**src/rtl/boot_loader_pkg.sv**
```systemverilog
// Shared types and constants for the MINI-MIPS boot loader sequencer.
package boot_loader_pkg;

  typedef enum logic [2:0] {
    ST_IDLE,
    ST_HEADER,
    ST_LOAD_INST,
    ST_LOAD_DATA,
    ST_RUN,
    ST_HALTED
  } state_t;

  localparam logic [31:0] HALT_WORD_DEFAULT = 32'hFFFF_FFFF;

  localparam int HDR_NI_MSB = 31;
  localparam int HDR_NI_LSB = 16;
  localparam int HDR_ND_MSB = 15;
  localparam int HDR_ND_LSB = 0;

  // Must stay a power of two: data addresses are built by shifting the beat index.
  localparam int DATA_BYTE_STRIDE = 4;

endpackage

```
**src/rtl/boot_loader_ctrl.sv**
```systemverilog
// Loads header/instruction/data words from the host into core memories, then runs the core until halt or cycle limit.
// Writes land one cycle after the accepting edge at one word per cycle; s_valid low simply stalls the session.
module boot_loader_ctrl
  import boot_loader_pkg::*;
#(
  parameter int          IADDR_W    = 10,
  parameter int          DADDR_W    = 10,
  parameter logic [31:0] HALT_WORD  = HALT_WORD_DEFAULT,
  parameter int          MAX_CYCLES = 100000
) (
  input  logic               clk,
  input  logic               rst,
  input  logic               start,
  input  logic               s_valid,
  output logic               s_ready,
  input  logic [31:0]        s_data,
  output logic               inst_we,
  output logic [IADDR_W-1:0] inst_write_address,
  output logic [31:0]        inst_write_data,
  output logic               mem_we,
  output logic [DADDR_W-1:0] mem_write_input_address,
  output logic [31:0]        mem_write_input_data,
  output logic               cpu_run,
  input  logic [31:0]        cpu_instr,
  output logic               busy,
  output logic               done,
  output logic               timeout,
  output logic               hdr_err,
  output logic [31:0]        cycle_count
);

  localparam int STRIDE_SH = $clog2(DATA_BYTE_STRIDE);
  localparam int DIDX_W    = DADDR_W - STRIDE_SH;
  localparam int CNT_W     = ((IADDR_W > DIDX_W) ? IADDR_W : DIDX_W) + 1;
  localparam logic [32:0] NI_LIMIT = 33'd1 << IADDR_W;
  localparam logic [32:0] ND_LIMIT = 33'd1 << DIDX_W;

  state_t             state_q, state_d;
  logic [CNT_W-1:0]   beat_cnt_q, beat_cnt_d;
  logic [CNT_W-1:0]   ni_q, ni_d;
  logic [CNT_W-1:0]   nd_q, nd_d;
  logic               inst_we_q, inst_we_d;
  logic [IADDR_W-1:0] inst_addr_q, inst_addr_d;
  logic [31:0]        inst_data_q, inst_data_d;
  logic               mem_we_q, mem_we_d;
  logic [DADDR_W-1:0] mem_addr_q, mem_addr_d;
  logic [31:0]        mem_data_q, mem_data_d;
  logic               cpu_run_q, cpu_run_d;
  logic [31:0]        cycle_count_q, cycle_count_d;
  logic               timeout_q, timeout_d;
  logic               hdr_err_q, hdr_err_d;

  logic        beat;
  logic [15:0] hdr_ni, hdr_nd;
  logic        hdr_ok;

  assign s_ready = (state_q == ST_HEADER) || (state_q == ST_LOAD_INST) || (state_q == ST_LOAD_DATA);
  assign beat    = s_valid && s_ready;
  assign hdr_ni  = s_data[HDR_NI_MSB:HDR_NI_LSB];
  assign hdr_nd  = s_data[HDR_ND_MSB:HDR_ND_LSB];
  assign hdr_ok  = ({17'd0, hdr_ni} <= NI_LIMIT) && ({17'd0, hdr_nd} <= ND_LIMIT);

  always_comb begin
    state_d       = state_q;
    beat_cnt_d    = beat_cnt_q;
    ni_d          = ni_q;
    nd_d          = nd_q;
    inst_we_d     = 1'b0;
    inst_addr_d   = inst_addr_q;
    inst_data_d   = inst_data_q;
    mem_we_d      = 1'b0;
    mem_addr_d    = mem_addr_q;
    mem_data_d    = mem_data_q;
    cycle_count_d = cycle_count_q;
    timeout_d     = timeout_q;
    hdr_err_d     = hdr_err_q;

    case (state_q)
      ST_IDLE, ST_HALTED: begin
        if (start) begin
          state_d       = ST_HEADER;
          cycle_count_d = '0;
          timeout_d     = 1'b0;
          hdr_err_d     = 1'b0;
        end
      end
      ST_HEADER: begin
        if (beat) begin
          ni_d       = CNT_W'(hdr_ni);
          nd_d       = CNT_W'(hdr_nd);
          beat_cnt_d = '0;
          if (!hdr_ok) begin
            hdr_err_d = 1'b1;
            state_d   = ST_IDLE;
          end else if (hdr_ni != 16'd0) begin
            state_d = ST_LOAD_INST;
          end else if (hdr_nd != 16'd0) begin
            state_d = ST_LOAD_DATA;
          end else begin
            state_d = ST_RUN;
          end
        end
      end
      ST_LOAD_INST: begin
        if (beat) begin
          inst_we_d   = 1'b1;
          inst_addr_d = beat_cnt_q[IADDR_W-1:0];
          inst_data_d = s_data;
          beat_cnt_d  = beat_cnt_q + CNT_W'(1);
          if (beat_cnt_q + CNT_W'(1) == ni_q) begin
            beat_cnt_d = '0;
            state_d    = (nd_q != '0) ? ST_LOAD_DATA : ST_RUN;
          end
        end
      end
      ST_LOAD_DATA: begin
        if (beat) begin
          mem_we_d   = 1'b1;
          mem_addr_d = {beat_cnt_q[DIDX_W-1:0], {STRIDE_SH{1'b0}}};
          mem_data_d = s_data;
          beat_cnt_d = beat_cnt_q + CNT_W'(1);
          if (beat_cnt_q + CNT_W'(1) == nd_q) begin
            beat_cnt_d = '0;
            state_d    = ST_RUN;
          end
        end
      end
      ST_RUN: begin
        // The first RUN cycle holds the core in reset while the last write lands; cpu_instr is ignored there.
        if (cpu_run_q) begin
          if (cpu_instr == HALT_WORD) begin
            state_d = ST_HALTED;
          end else begin
            cycle_count_d = cycle_count_q + 32'd1;
            if (cycle_count_q == 32'(MAX_CYCLES - 1)) begin
              state_d   = ST_HALTED;
              timeout_d = 1'b1;
            end
          end
        end
      end
      default: state_d = ST_IDLE;
    endcase

    cpu_run_d = (state_q == ST_RUN) && (state_d == ST_RUN);
  end

  always_ff @(posedge clk) begin
    if (rst) begin
      state_q       <= ST_IDLE;
      beat_cnt_q    <= '0;
      ni_q          <= '0;
      nd_q          <= '0;
      inst_we_q     <= 1'b0;
      inst_addr_q   <= '0;
      inst_data_q   <= '0;
      mem_we_q      <= 1'b0;
      mem_addr_q    <= '0;
      mem_data_q    <= '0;
      cpu_run_q     <= 1'b0;
      cycle_count_q <= '0;
      timeout_q     <= 1'b0;
      hdr_err_q     <= 1'b0;
    end else begin
      state_q       <= state_d;
      beat_cnt_q    <= beat_cnt_d;
      ni_q          <= ni_d;
      nd_q          <= nd_d;
      inst_we_q     <= inst_we_d;
      inst_addr_q   <= inst_addr_d;
      inst_data_q   <= inst_data_d;
      mem_we_q      <= mem_we_d;
      mem_addr_q    <= mem_addr_d;
      mem_data_q    <= mem_data_d;
      cpu_run_q     <= cpu_run_d;
      cycle_count_q <= cycle_count_d;
      timeout_q     <= timeout_d;
      hdr_err_q     <= hdr_err_d;
    end
  end

  assign inst_we                 = inst_we_q;
  assign inst_write_address      = inst_addr_q;
  assign inst_write_data         = inst_data_q;
  assign mem_we                  = mem_we_q;
  assign mem_write_input_address = mem_addr_q;
  assign mem_write_input_data    = mem_data_q;
  assign cpu_run                 = cpu_run_q;
  assign busy                    = (state_q != ST_IDLE) && (state_q != ST_HALTED);
  assign done                    = (state_q == ST_HALTED);
  assign timeout                 = timeout_q;
  assign hdr_err                 = hdr_err_q;
  assign cycle_count             = cycle_count_q;

endmodule

```
**config.mk**
```make
export PLATFORM = ihp-sg13g2
export DESIGN_NAME = boot_loader_ctrl
export DESIGN_NICKNAME = d
export VERILOG_FILES = /design/src/rtl/boot_loader_pkg.sv /design/src/rtl/boot_loader_ctrl.sv
export SDC_FILE = /design/constraint.sdc
export NUM_CORES = 1
export LEC_CHECK = 0
export ABC_AREA = 1
export ABC_CLOCK_PERIOD_IN_PS = 3960
export BUFFER_PORTS_ARGS = -buffer_cell sg13g2_buf_4
export CORE_UTILIZATION = 55
export DETAILED_ROUTE_END_ITERATION = 10
export PLACE_DENSITY = 0.82
export SLEW_MARGIN = 30
export SYNTH_ARGS = -nofsm -noshare
export SYNTH_HDL_FRONTEND = slang
export SYNTH_SLANG_ARGS = --single-unit
export TNS_END_PERCENT = 1
```
**constraint.sdc**
```tcl
create_clock -name clk -period 3.96 [get_ports clk]
set_clock_uncertainty 0.2 [all_clocks]
set_input_delay 0.198 -clock clk [delete_from_list [all_inputs] [get_ports clk]]
set_output_delay 0.198 -clock clk [all_outputs]
set_load 0.01 [all_outputs]
```
==> flow_metrics.env, run 1 <==
export IMPL_failed_checks="fanout limit"
export IMPL_grtUsageTotal=0.1171
export IMPL_cp_top_family="simple AND/OR/NAND/NOR gates"
export IMPL_clkTransAtPathRegs_ns=0.03
export IMPL_post_cts_resized=0
export IMPL_fmax_mhz=421.3
export IMPL_pre_cts_slack_ns=1.686
export IMPL_cts_buffer_depth=3
export IMPL_hold_buffers=36
export IMPL_crit_type="flip-flop to flip-flop"
export IMPL_cts_setup_buffers=0
export IMPL_worstSkewPairLatency_ns=0.37
export IMPL_via_per_inst=5.422
export IMPL_slew_violations=0
export IMPL_drc=0
export IMPL_ys_types=35
export IMPL_holdPathStages=2
export IMPL_p_leak_nw=466.2
export IMPL_dp_hpwl_mm=25.55
export IMPL_grt_max_degree=17
export IMPL_critPathLaunchType="flip-flop"
export IMPL_synthTopCellsByCount="155 x dfrbpq_1, 143 x inv_1, 119 x a21oi_1"
export IMPL_grt_pass1_wl_mm=51.44
export IMPL_cp_common_cell="nand3_1"
export IMPL_reg2reg_to="beat_cnt_q[3]$_SDFFE_PP0P_"
export IMPL_p_per_area_mw_per_mm2=211.9
export IMPL_ys_warn_count=1
export IMPL_synth_top_area_frac=0.5410
export IMPL_start_util=0.5683
export IMPL_power_w=0.004231
export IMPL_min_to="mem_write_input_address[5]$_SDFFE_PP0P_"
export IMPL_ant_nets=0
export IMPL_maxSlewHeadroom=0.8636
export IMPL_routed_wl_mm=33.24
export IMPL_core_area_mm2=0.02470
export IMPL_cp_arrival_ns=2.40
export IMPL_ff2ff_setup_slack_ns=1.59
export IMPL_vdd_drop_max_v=0.003632
export IMPL_finalCoreUtilization=0.8084
export IMPL_taps=0
export IMPL_numCtsBuffers=49
export IMPL_status="complete, but fails checks"
export IMPL_worst_pin_slew_ns=0.3419
export IMPL_syn_area_mm2=0.01404
export IMPL_clock_sinks=155
export IMPL_core_rowCount=41
export IMPL_cts_tree="built"
export IMPL_die_height_um=194.8
export IMPL_reg2reg_depth=14
export IMPL_cp_cell_sequence="nand3_1, nor2_2, nand3_1, nor3_2, nand3_1, nand2b_2, nand2_2, xor2_1, nand2_1, nand2_2, nand2_2, buf_1, nand3_1, a21oi_1"
export IMPL_grt_setup_unrepaired="no"
export IMPL_fin_area_mm2=0.01997
export IMPL_die_area_mm2=0.03793
export IMPL_min_period_ns=2.373
export IMPL_synth_flop_cell="dfrbpq_1"
export IMPL_path_max_fanout=8
export IMPL_cp_data_required_time_ns=3.98
export IMPL_synth_top_cells_by_area="dfrbpq_1 54%, a21oi_1 7.7%, o21ai_1 7.4%"
export IMPL_holdCritStartpoint="mem_write_input_address[5]$_SDFFE_PP0P_"
export IMPL_die_w_um=194.8
export IMPL_area_delta_synth_final_pct=42.24
export IMPL_synth_top_area_cell="dfrbpq_1"
export IMPL_gp_congestion=0.6072
export IMPL_nets=1429
export IMPL_setup_slack_ns=1.587
export IMPL_hold_viol=0
export IMPL_drive_gt1_frac=0.2001
export IMPL_worst_path_max_delay_cell="dfrbpq_1"
export IMPL_place_area_mm2=0.01785
export IMPL_setup_viol=0
export IMPL_syn_area_per_cell_um2=15.24
export IMPL_drv_fanout=1
export IMPL_drtPass1Iterations=5
export IMPL_ys_seq_area_frac=0.5410
export IMPL_critPathCaptureType="flip-flop"
export IMPL_r2r_start="beat_cnt_q[1]$_SDFFE_PP0P_"
export IMPL_slowest_delay_ns=0.27
export IMPL_grt_overflow=0
export IMPL_cts_max_level=5
export IMPL_root_buffer="buf_8"
export IMPL_grt_pass1_vias=7444
export IMPL_finalCritPeriodShare=0.5994
export IMPL_drtIter0Drc=487
export IMPL_io_buffers=189
export IMPL_path_buf_inv=1
export IMPL_antenna_found_initial=0
export IMPL_antenna_cells=0
export IMPL_num_vias=7395
export IMPL_netlist_instances=921
export IMPL_routedWlPerCell_um=24.37
export IMPL_hold_path_class="flip-flop to flip-flop"
export IMPL_pin_count=192
export IMPL_synth_seq_cells=155
export IMPL_yosysMostFrequentCell="dfrbpq_1"
export IMPL_fin_setup_tns_ns=0
export IMPL_maxCapViolations=0
-- area by class of cell --
type / count / area, µm²
Clock buffer: 49 / 1504
Multi-Input combinational cell: 567 / 5135
Clock inverter: 5 / 27.22
Fill cell: 946 / 4732
Inverter: 147 / 807.4
Sequential cell: 155 / 7593
Tie cell: 157 / 1139
Timing Repair Buffer: 284 / 3759
-- worst max path at each step --
stage                                        end  slack [ns]                        start  cells past startpoint
floorplan           cycle_count[31]$_SDFFE_PP0P_        2.06  cycle_count[1]$_SDFFE_PP0P_                     17
global route          beat_cnt_q[3]$_SDFFE_PP0P_        1.31   beat_cnt_q[1]$_SDFFE_PP0P_                     14
global placement      beat_cnt_q[4]$_SDFFE_PP0P_        1.83   beat_cnt_q[1]$_SDFFE_PP0P_                     13
CTS                   beat_cnt_q[3]$_SDFFE_PP0P_        1.60   beat_cnt_q[1]$_SDFFE_PP0P_                     14
finish                beat_cnt_q[3]$_SDFFE_PP0P_        1.59   beat_cnt_q[1]$_SDFFE_PP0P_                     14
detailed placement    beat_cnt_q[3]$_SDFFE_PP0P_        1.69   beat_cnt_q[1]$_SDFFE_PP0P_                     14
-- kinds of logic after synthesis --
logic type | share of synthesized area
flip-flops | 0.5410
XOR/XNOR | 0.01758
AND/OR/NAND/NOR | 0.1839
buffers and inverters | 0.09217
AO/OA/AOI/OAI | 0.1643
other | 0.001034
-- worst reg2reg max path: cells and delay by family (launching register included) --
kind	cells	stage delay (ns)
buffers and inverters	1	0.15
xor gates and xnor gates	1	0.11
AOI/OAI and AO/OA	1	0.13
and+or+nand+nor	11	1.36
DFF	1	0.27
-- report_power, final --
part	total (W)	switching [W]	internal, W
logic	0.000286	0.000157	0.000129
clock network	0.00173	0.000527	0.00120
registers	0.00222	0.0000262	0.00219
total	0.00423	0.000710	0.00352
-- cells in the final DEF, fill, tap and decap left out, types with 14 or more instances in the layout --
master | netlist | routed
tiehi | 1 | 155
o21ai_1 | 115 | 115
buf_4 | 2 | 189
inv_1 | 143 | 148
buf_1 | 44 | 59
buf_8 | 2 | 33
dfrbpq_1 | 155 | 155
nand2_1 | 103 | 103
dlygate4sd3_1 | 0 | 36
nor2_1 | 69 | 69
nor3_1 | 32 | 32
nand3_1 | 31 | 31
buf_16 | 2 | 16
a21oi_1 | 119 | 119
nor4_1 | 14 | 14
-- stage by stage --
step                      hold slack, ns  std cells
after floorplan                  0.08692       1076
after global placement           0.07767       1274
after detailed placement         0.08136       1274
after CTS                        0.08949       1364
after global routing              0.1013       1364
final                            0.08749       1364
-- registers in the layout, indices dropped and copies added (netlist names) --
signal,cells
mem_write_input_data,32
timeout,1
inst_write_address,10
cycle_count,32
mem_we,1
ni_q,11
beat_cnt_q,11
state_q,3
mem_write_input_address,8
cpu_run,1
inst_write_data,32
nd_q,11
inst_we,1
hdr_err,1
-- routing by layer --
metal   global-route usage  routed length, µm  up-vias
Metal1                   -                  -     3861
Metal2              0.3097              18070     3336
Metal3              0.1733              14020      187
Metal4           0.0008110               1066       11
Metal5                   0                 85        -
Note: power is estimated with default switching activity, not from simulation.
==> run 2: changes to the inputs <==
--- a/config.mk
+++ b/config.mk
@@ -5,12 +5,12 @@
 export SDC_FILE = /design/constraint.sdc
 export NUM_CORES = 1
 export LEC_CHECK = 0
-export ABC_AREA = 1
-export ABC_CLOCK_PERIOD_IN_PS = 3960
+export ABC_AREA = 0
+export ABC_CLOCK_PERIOD_IN_PS = 2400
 export BUFFER_PORTS_ARGS = -buffer_cell sg13g2_buf_4
 export CORE_UTILIZATION = 55
 export DETAILED_ROUTE_END_ITERATION = 10
-export PLACE_DENSITY = 0.82
+export PLACE_DENSITY = 0.81
 export SLEW_MARGIN = 30
 export SYNTH_ARGS = -nofsm -noshare
 export SYNTH_HDL_FRONTEND = slang
==> constraint.sdc (replaced) <==
create_clock -name clk -period 2.4 [get_ports clk]
set_clock_uncertainty 0.2 [all_clocks]
set_input_delay 0.12 -clock clk [delete_from_list [all_inputs] [get_ports clk]]
set_output_delay 0.12 -clock clk [all_outputs]
set_load 0.01 [all_outputs]
==> run 2 against run 1 <==
Compared with the run above: synthesized cell count grew 6.6%; the run still ends with fanout limit unresolved; sequential share of layout area fell by 1.8 points; combinational power shrank 4%; sequential cell count unchanged; setup slack lost 1.4 ns; register-to-register slack worse by 1.4 ns; power up 58%; sequential power increased by 59%; utilization shrank 3.1 points; synthesized area grew 8.9%; non-clock buffer count is 34 higher; first-iteration DRC count grew 28%.
==> flow_metrics.env, run 2 <==
export IMPL_synthTopCellsByCount="237 x nand2_1, 155 x dfrbpq_1, 128 x a21oi_1"
export IMPL_ant_nets=0
export IMPL_dp_cells=1325
export IMPL_p_leak_nw=539.2
export IMPL_vdd_drop_max_v=0.006833
export IMPL_ff2ff_setup_slack_ns=0.17
export IMPL_antenna_found_initial=0
export IMPL_fill_cells=1120
export IMPL_root_buffer="buf_8"
export IMPL_via_per_inst=5.908
export IMPL_routed_wl_mm=37.30
export IMPL_slew_violations=0
export IMPL_fin_setup_tns_ns=0
export IMPL_pin_count=192
export IMPL_r2r_start="beat_cnt_q[3]$_SDFFE_PP0P_"
export IMPL_core_rowCount=43
export IMPL_reg2reg_to="beat_cnt_q[1]$_SDFFE_PP0P_"
export IMPL_grtUsageTotal=0.1211
export IMPL_min_to="inst_write_data[26]$_SDFFE_PP0P_"
export IMPL_synth_top_area_cell="dfrbpq_1"
export IMPL_syn_area_mm2=0.01529
export IMPL_cp_data_required_time_ns=2.43
export IMPL_hold_viol=0
export IMPL_yosysMostFrequentCell="nand2_1"
export IMPL_synth_flop_cell="dfrbpq_1"
export IMPL_critPathLaunchType="flip-flop"
export IMPL_worstSkewPairLatency_ns=0.38
export IMPL_drive_gt1_frac=0.1767
export IMPL_hold_path_class="flip-flop to flip-flop"
export IMPL_clkTransAtPathRegs_ns=0.03
export IMPL_synth_top_cells_by_area="dfrbpq_1 50%, nand2_1 11%, a21oi_1 7.6%"
export IMPL_multi_input_area_mm2=0.006597
export IMPL_min_period_ns=2.226
export IMPL_drtPass1Iterations=5
export IMPL_area_delta_synth_final_pct=37.21
export IMPL_grt_overflow=0
export IMPL_start_util=0.5663
export IMPL_drtIter0Drc=625
export IMPL_ys_warn_count=1
export IMPL_drv_fanout=1
export IMPL_worst_pin_slew_ns=0.6272
export IMPL_grt_pass1_wl_mm=57.74
export IMPL_synth_seq_cells=155
export IMPL_status="complete, but fails checks"
export IMPL_cts_tree="built"
export IMPL_die_w_um=201.7
export IMPL_grt_pass1_vias=8334
export IMPL_failed_checks="fanout limit"
export IMPL_wl_metal4_mm=1.829
export IMPL_fmax_mhz=449.2
export IMPL_synth_top_area_frac=0.4967
export IMPL_grt_max_degree=17
export IMPL_antenna_cells=0
export IMPL_p_per_area_mw_per_mm2=319.2
export IMPL_critPathCaptureType="flip-flop"
export IMPL_setup_viol=0
export IMPL_die_area_mm2=0.04069
export IMPL_mostFrequentLayoutCells="237 x nand2_1, 189 x buf_4, 155 x dfrbpq_1, 155 x tiehi, 128 x a21oi_1"
export IMPL_holdCritStartpoint="inst_write_data[26]$_SDFFE_PP0P_"
export IMPL_io_buffers=189
export IMPL_crit_type="flip-flop to flip-flop"
export IMPL_numCtsBuffers=49
export IMPL_die_height_um=201.7
export IMPL_netlist_instances=982
export IMPL_grt_setup_unrepaired="no"
export IMPL_maxCapViolations=0
export IMPL_routedWlPerCell_um=26.36
export IMPL_ys_types=40
export IMPL_dp_hpwl_mm=28.30
export IMPL_taps=0
export IMPL_regArea_mm2=0.007593
export IMPL_cts_max_level=5
export IMPL_maxSlewHeadroom=0.7499
export IMPL_gp_congestion=0.5508
export IMPL_num_vias=8360
export IMPL_fin_cells=1415
export IMPL_syn_area_per_cell_um2=15.57
export IMPL_cts_buffer_depth=3
export IMPL_core_area_mm2=0.02699
export IMPL_holdWs_ns=0.09836
export IMPL_wl_metal3_mm=15.33
export IMPL_reg2reg_depth=10
export IMPL_cp_arrival_ns=2.26
export IMPL_startpoint="beat_cnt_q[3]$_SDFFE_PP0P_"
export IMPL_drc=0
export IMPL_clock_sinks=155
export IMPL_holdPathStages=2
export IMPL_wl_metal2_mm=20.14
export IMPL_layout_commonest_cell="nand2_1"
export IMPL_routed_top_layer="Metal5"
export IMPL_nets=1480
export IMPL_path_max_fanout=8
export IMPL_finalCritPeriodShare=0.9277
export IMPL_ys_seq_area_frac=0.4967
run 2: cell types whose count changed in the layout (fill, tap and decap cells not counted), moves of 10 or more:
cell and delta:
inv_1 -126, nor2_1 -26, buf_1 +33, nand4_1 +34, nor3_1 -17, o21ai_1 -96
nand3_1 +24, nor4_1 +23, xor2_1 +10, and2_1 +13, nand2_1 +134
run 2: cell families (layout without fill, tap and decap cells):
logic type / count (synthesis) / count (layout) / share of synthesized area
other: 2 / 157 / 0.0009495
muxes: 9 / 9 / 0.01080
xor gates and xnor gates: 34 / 34 / 0.03228
and+or+nand+nor: 510 / 510 / 0.2910
buffers and inverters: 113 / 391 / 0.07085
DFF: 155 / 155 / 0.4967
AOI/OAI and AO/OA: 159 / 159 / 0.09743
run 2: worst max path at each step:
stage / to / slack, ns
after global routing: beat_cnt_q[3]$_SDFFE_PP0P_ / 0.009
after global placement: beat_cnt_q[1]$_SDFFE_PP0P_ / 0.32
after floorplan: cpu_run$_SDFF_PP0_ / 0.57
after CTS: beat_cnt_q[1]$_SDFFE_PP0P_ / 0.22
after detailed placement: beat_cnt_q[1]$_SDFFE_PP0P_ / 0.23
final: beat_cnt_q[1]$_SDFFE_PP0P_ / 0.17
run 2: what timing repair did:
item | 4_1_cts | 5_1_grt
setup endpoints to repair | 0 | 0
hold buffers | 36 | 0
resized for setup | 0 | 0
setup buffers | 0 | 0
endpoints found under the hold margin | 113 | 0
run 2: metal layers:
layer,GRT usage,vias up
Metal5,0,-
Metal4,0.004220,2
Metal3,0.1797,291
Metal2,0.3162,3861
Metal1,-,4206
run 2: per-stage QoR:
step	area [µm²]	util	total power [W]	worst slack, ns
finish	20980	0.7771	0.006696	0.1736
global route	20980	0.7771	0.006860	0.008656
CTS	20980	0.7771	0.006693	0.2226
detailed placement	18860	0.6985	0.003787	0.2293
global placement	18860	0.6985	0.003784	0.3199
floorplan	16410	-	0.003676	0.5702
run 2: power by group:
| group | switching [W] | internal, W |
|---|---|---|
| clock network | 0.000909 | 0.00198 |
| registers | 0.0000109 | 0.00352 |
| logic | 0.000151 | 0.000124 |
run 2: area by class of cell:
class / count / area share
flip-flops and latches: 155 / 0.3620
multi-input cells: 712 / 0.3145
repair buffers: 318 / 0.1911
clock buffers: 49 / 0.07171
tie cells: 157 / 0.05432
inverters: 19 / 0.005103
clock inverters: 5 / 0.001297
run 2: critical path, stage by stage, from the launching register on:
cell	delay (ns)
dfrbpq_1	0.22
buf_1	0.19
buf_1	0.20
and4_1	0.19
nand2_1	0.07
xnor2_1	0.12
o21ai_1	0.20
nand4_1	0.34
buf_1	0.21
nand3_1	0.07
nand3_1	0.08
==> run 3: changes to the inputs <==
--- a/config.mk
+++ b/config.mk
@@ -8,9 +8,10 @@
 export ABC_AREA = 0
 export ABC_CLOCK_PERIOD_IN_PS = 2400
 export BUFFER_PORTS_ARGS = -buffer_cell sg13g2_buf_4
-export CORE_UTILIZATION = 55
+export CORE_UTILIZATION = 56
 export DETAILED_ROUTE_END_ITERATION = 10
-export PLACE_DENSITY = 0.81
+export PLACE_DENSITY = 0.83
+export REMOVE_ABC_BUFFERS = 1
 export SLEW_MARGIN = 30
 export SYNTH_ARGS = -nofsm -noshare
 export SYNTH_HDL_FRONTEND = slang
==> run 3 against run 2 <==
Compared with the run above: the flow still finishes with violations (fanout limit); register-to-register slack improved by 0.03 ns; die area fell by 1.5%; non-clock buffer count rose by 4; sequential power hardly changed; critical path depth fell by 1; fmax up 1.3%; first-iteration DRC count decreased by 22%; hold slack got worse by 0.031 ns; global-route usage is 0.095 points lower; clock-buffer cell count is the same; power shrank 0.48%; largest cell class unchanged.
==> flow_metrics.env, run 3 (synthesis gave the netlist of run 2 again) <==
export IMPL_failed_checks="fanout limit"
export IMPL_critPathLaunchType="flip-flop"
export IMPL_holdPathStages=6
export IMPL_fin_cells=1419
export IMPL_path_max_fanout=8
export IMPL_grt_pass1_wl_mm=56.11
export IMPL_via_per_inst=5.751
export IMPL_reg2reg_depth=9
export IMPL_p_leak_nw=522.8
export IMPL_wl_metal4_mm=1.524
export IMPL_area_delta_synth_final_pct=37.43
export IMPL_cts_max_level=5
export IMPL_post_cts_resized=0
export IMPL_worstSkewPairLatency_ns=0.37
export IMPL_wl_metal3_mm=15.95
export IMPL_die_height_um=200.2
export IMPL_pre_cts_slack_ns=0.2841
export IMPL_min_period_ns=2.199
export IMPL_setup_slack_ns=0.2012
export IMPL_gp_congestion=0.5720
export IMPL_routedWlPerCell_um=25.50
export IMPL_cp_common_cell="nand4_1"
export IMPL_min_to="timeout$_SDFFE_PP0P_"
export IMPL_ff2ff_setup_slack_ns=0.20
export IMPL_cp_arrival_ns=2.25
export IMPL_drive_gt1_frac=0.1797
export IMPL_root_buffer="buf_8"
export IMPL_core_rowCount=43
export IMPL_cp_data_required_time_ns=2.45
export IMPL_grt_setup_unrepaired="no"
export IMPL_vdd_drop_max_v=0.006366
export IMPL_ant_nets=0
export IMPL_grt_pass1_vias=8302
export IMPL_fin_setup_tns_ns=0
export IMPL_setup_viol=0
export IMPL_mostFrequentLayoutCells="237 x nand2_1, 190 x buf_4, 155 x dfrbpq_1, 155 x tiehi, 128 x a21oi_1"
export IMPL_numCtsBuffers=49
export IMPL_clock_sinks=155
export IMPL_taps=0
export IMPL_drtPass1Iterations=5
export IMPL_io_buffers=189
export IMPL_worst_pin_slew_ns=0.5922
export IMPL_cts_tree="built"
export IMPL_hold_viol=0
export IMPL_grt_overflow=0
export IMPL_grt_max_degree=17
export IMPL_die_area_mm2=0.04009
export IMPL_hold_path_class="input pin to flip-flop"
export IMPL_cts_buffer_depth=3
export IMPL_slew_violations=0
export IMPL_finalCoreUtilization=0.7851
export IMPL_wl_metal2_mm=18.66
export IMPL_dp_cells=1328
export IMPL_finalCritPeriodShare=0.9162
export IMPL_drv_fanout=1
export IMPL_holdCritStartpoint="cpu_instr[23]"
export IMPL_fill_cells=1102
export IMPL_grtUsageTotal=0.1201
export IMPL_drc=0
export IMPL_fmax_mhz=454.8
export IMPL_regArea_mm2=0.007593
export IMPL_antenna_found_initial=0
export IMPL_slowest_delay_ns=0.28
export IMPL_pin_count=192
export IMPL_p_per_area_mw_per_mm2=317.1
export IMPL_drtIter0Drc=488
export IMPL_critPathCaptureType="flip-flop"
export IMPL_maxSlewHeadroom=0.7638
export IMPL_cp_cell_sequence="nand3_1, buf_1, nor2_2, mux2_1, nand4_1, nand4_1, buf_1, nand4_1, nand3_1"
export IMPL_core_area_mm2=0.02676
export IMPL_layout_commonest_cell="nand2_1"
export IMPL_maxCapViolations=0
export IMPL_antenna_cells=0
export IMPL_dp_hpwl_mm=27.21
export IMPL_num_vias=8161
export IMPL_power_w=0.006664
export IMPL_nets=1484
export IMPL_routed_wl_mm=36.18
export IMPL_die_w_um=200.2
export IMPL_reg2reg_to="beat_cnt_q[8]$_SDFFE_PP0P_"
export IMPL_status="complete, but fails checks"
export IMPL_crit_type="flip-flop to flip-flop"
export IMPL_clkTransAtPathRegs_ns=0.03
export IMPL_start_util=0.5713
export IMPL_worst_path_max_delay_cell="dfrbpq_1"
export IMPL_r2r_start="beat_cnt_q[1]$_SDFFE_PP0P_"
export IMPL_multi_input_area_mm2=0.006597
## run 3: how the worst max path moves through the flow
stage | startpoint | endpoint | slack (ns) | cells past startpoint
global placement | beat_cnt_q[1]$_SDFFE_PP0P_ | beat_cnt_q[8]$_SDFFE_PP0P_ | 0.31 | 9
detailed placement | beat_cnt_q[1]$_SDFFE_PP0P_ | beat_cnt_q[6]$_SDFFE_PP0P_ | 0.28 | 9
global route | beat_cnt_q[1]$_SDFFE_PP0P_ | beat_cnt_q[8]$_SDFFE_PP0P_ | 0.07 | 9
floorplan | state_q[2]$_SDFF_PP0_ | inst_write_address[0]$_SDFFE_PP0P_ | -0.11 | 4
CTS | beat_cnt_q[1]$_SDFFE_PP0P_ | beat_cnt_q[8]$_SDFFE_PP0P_ | 0.24 | 9
finish | beat_cnt_q[1]$_SDFFE_PP0P_ | beat_cnt_q[8]$_SDFFE_PP0P_ | 0.20 | 9
## run 3: worst max-delay path: cells and delay by family, from the launching register on
kind	cells	cell delay, ns
buffers and inverters	2	0.42
DFF	1	0.28
muxes	1	0.14
and+or+nand+nor	6	1.04
## run 3: routing by layer
metal / vias to the layer above / part of all wire / track usage
Metal3: 301 / 0.44 / 0.1881
Metal2: 3655 / 0.52 / 0.3008
Metal4: 2 / 0.042 / 0.003100
Metal5: - / 0.0011 / 0
Metal1: 4203 / - / -
## run 3: timing repair
| action | in CTS | in global routing |
|---|---|---|
| setup buffers | 0 | 2 |
| endpoints found under the setup margin | 0 | 1 |
| hold endpoints to repair | 107 | 0 |
| hold buffers | 35 | 0 |
## run 3: report_power, final
group	internal (W)	switching, W
combinational	0.000124	0.000150
clock	0.00198	0.000879
sequential	0.00352	0.00000970
## run 3: cell type report
cell class | count | area share
clock buffer | 49 | 0.07159
clock inverter | 5 | 0.001295
inverter | 19 | 0.005095
multi-input combinational | 712 | 0.3140
sequential | 155 | 0.3614
tie | 157 | 0.05423
timing repair buffer | 322 | 0.1924
## run 3: per-stage QoR
stage                     instance area, µm²  hold WS [ns]
after floorplan                        15440      -0.02728
after global placement                 18890       0.07442
after detailed placement               18890       0.08184
after CTS                              21000       0.04482
after global routing                   21010       0.08914
final                                  21010       0.06779
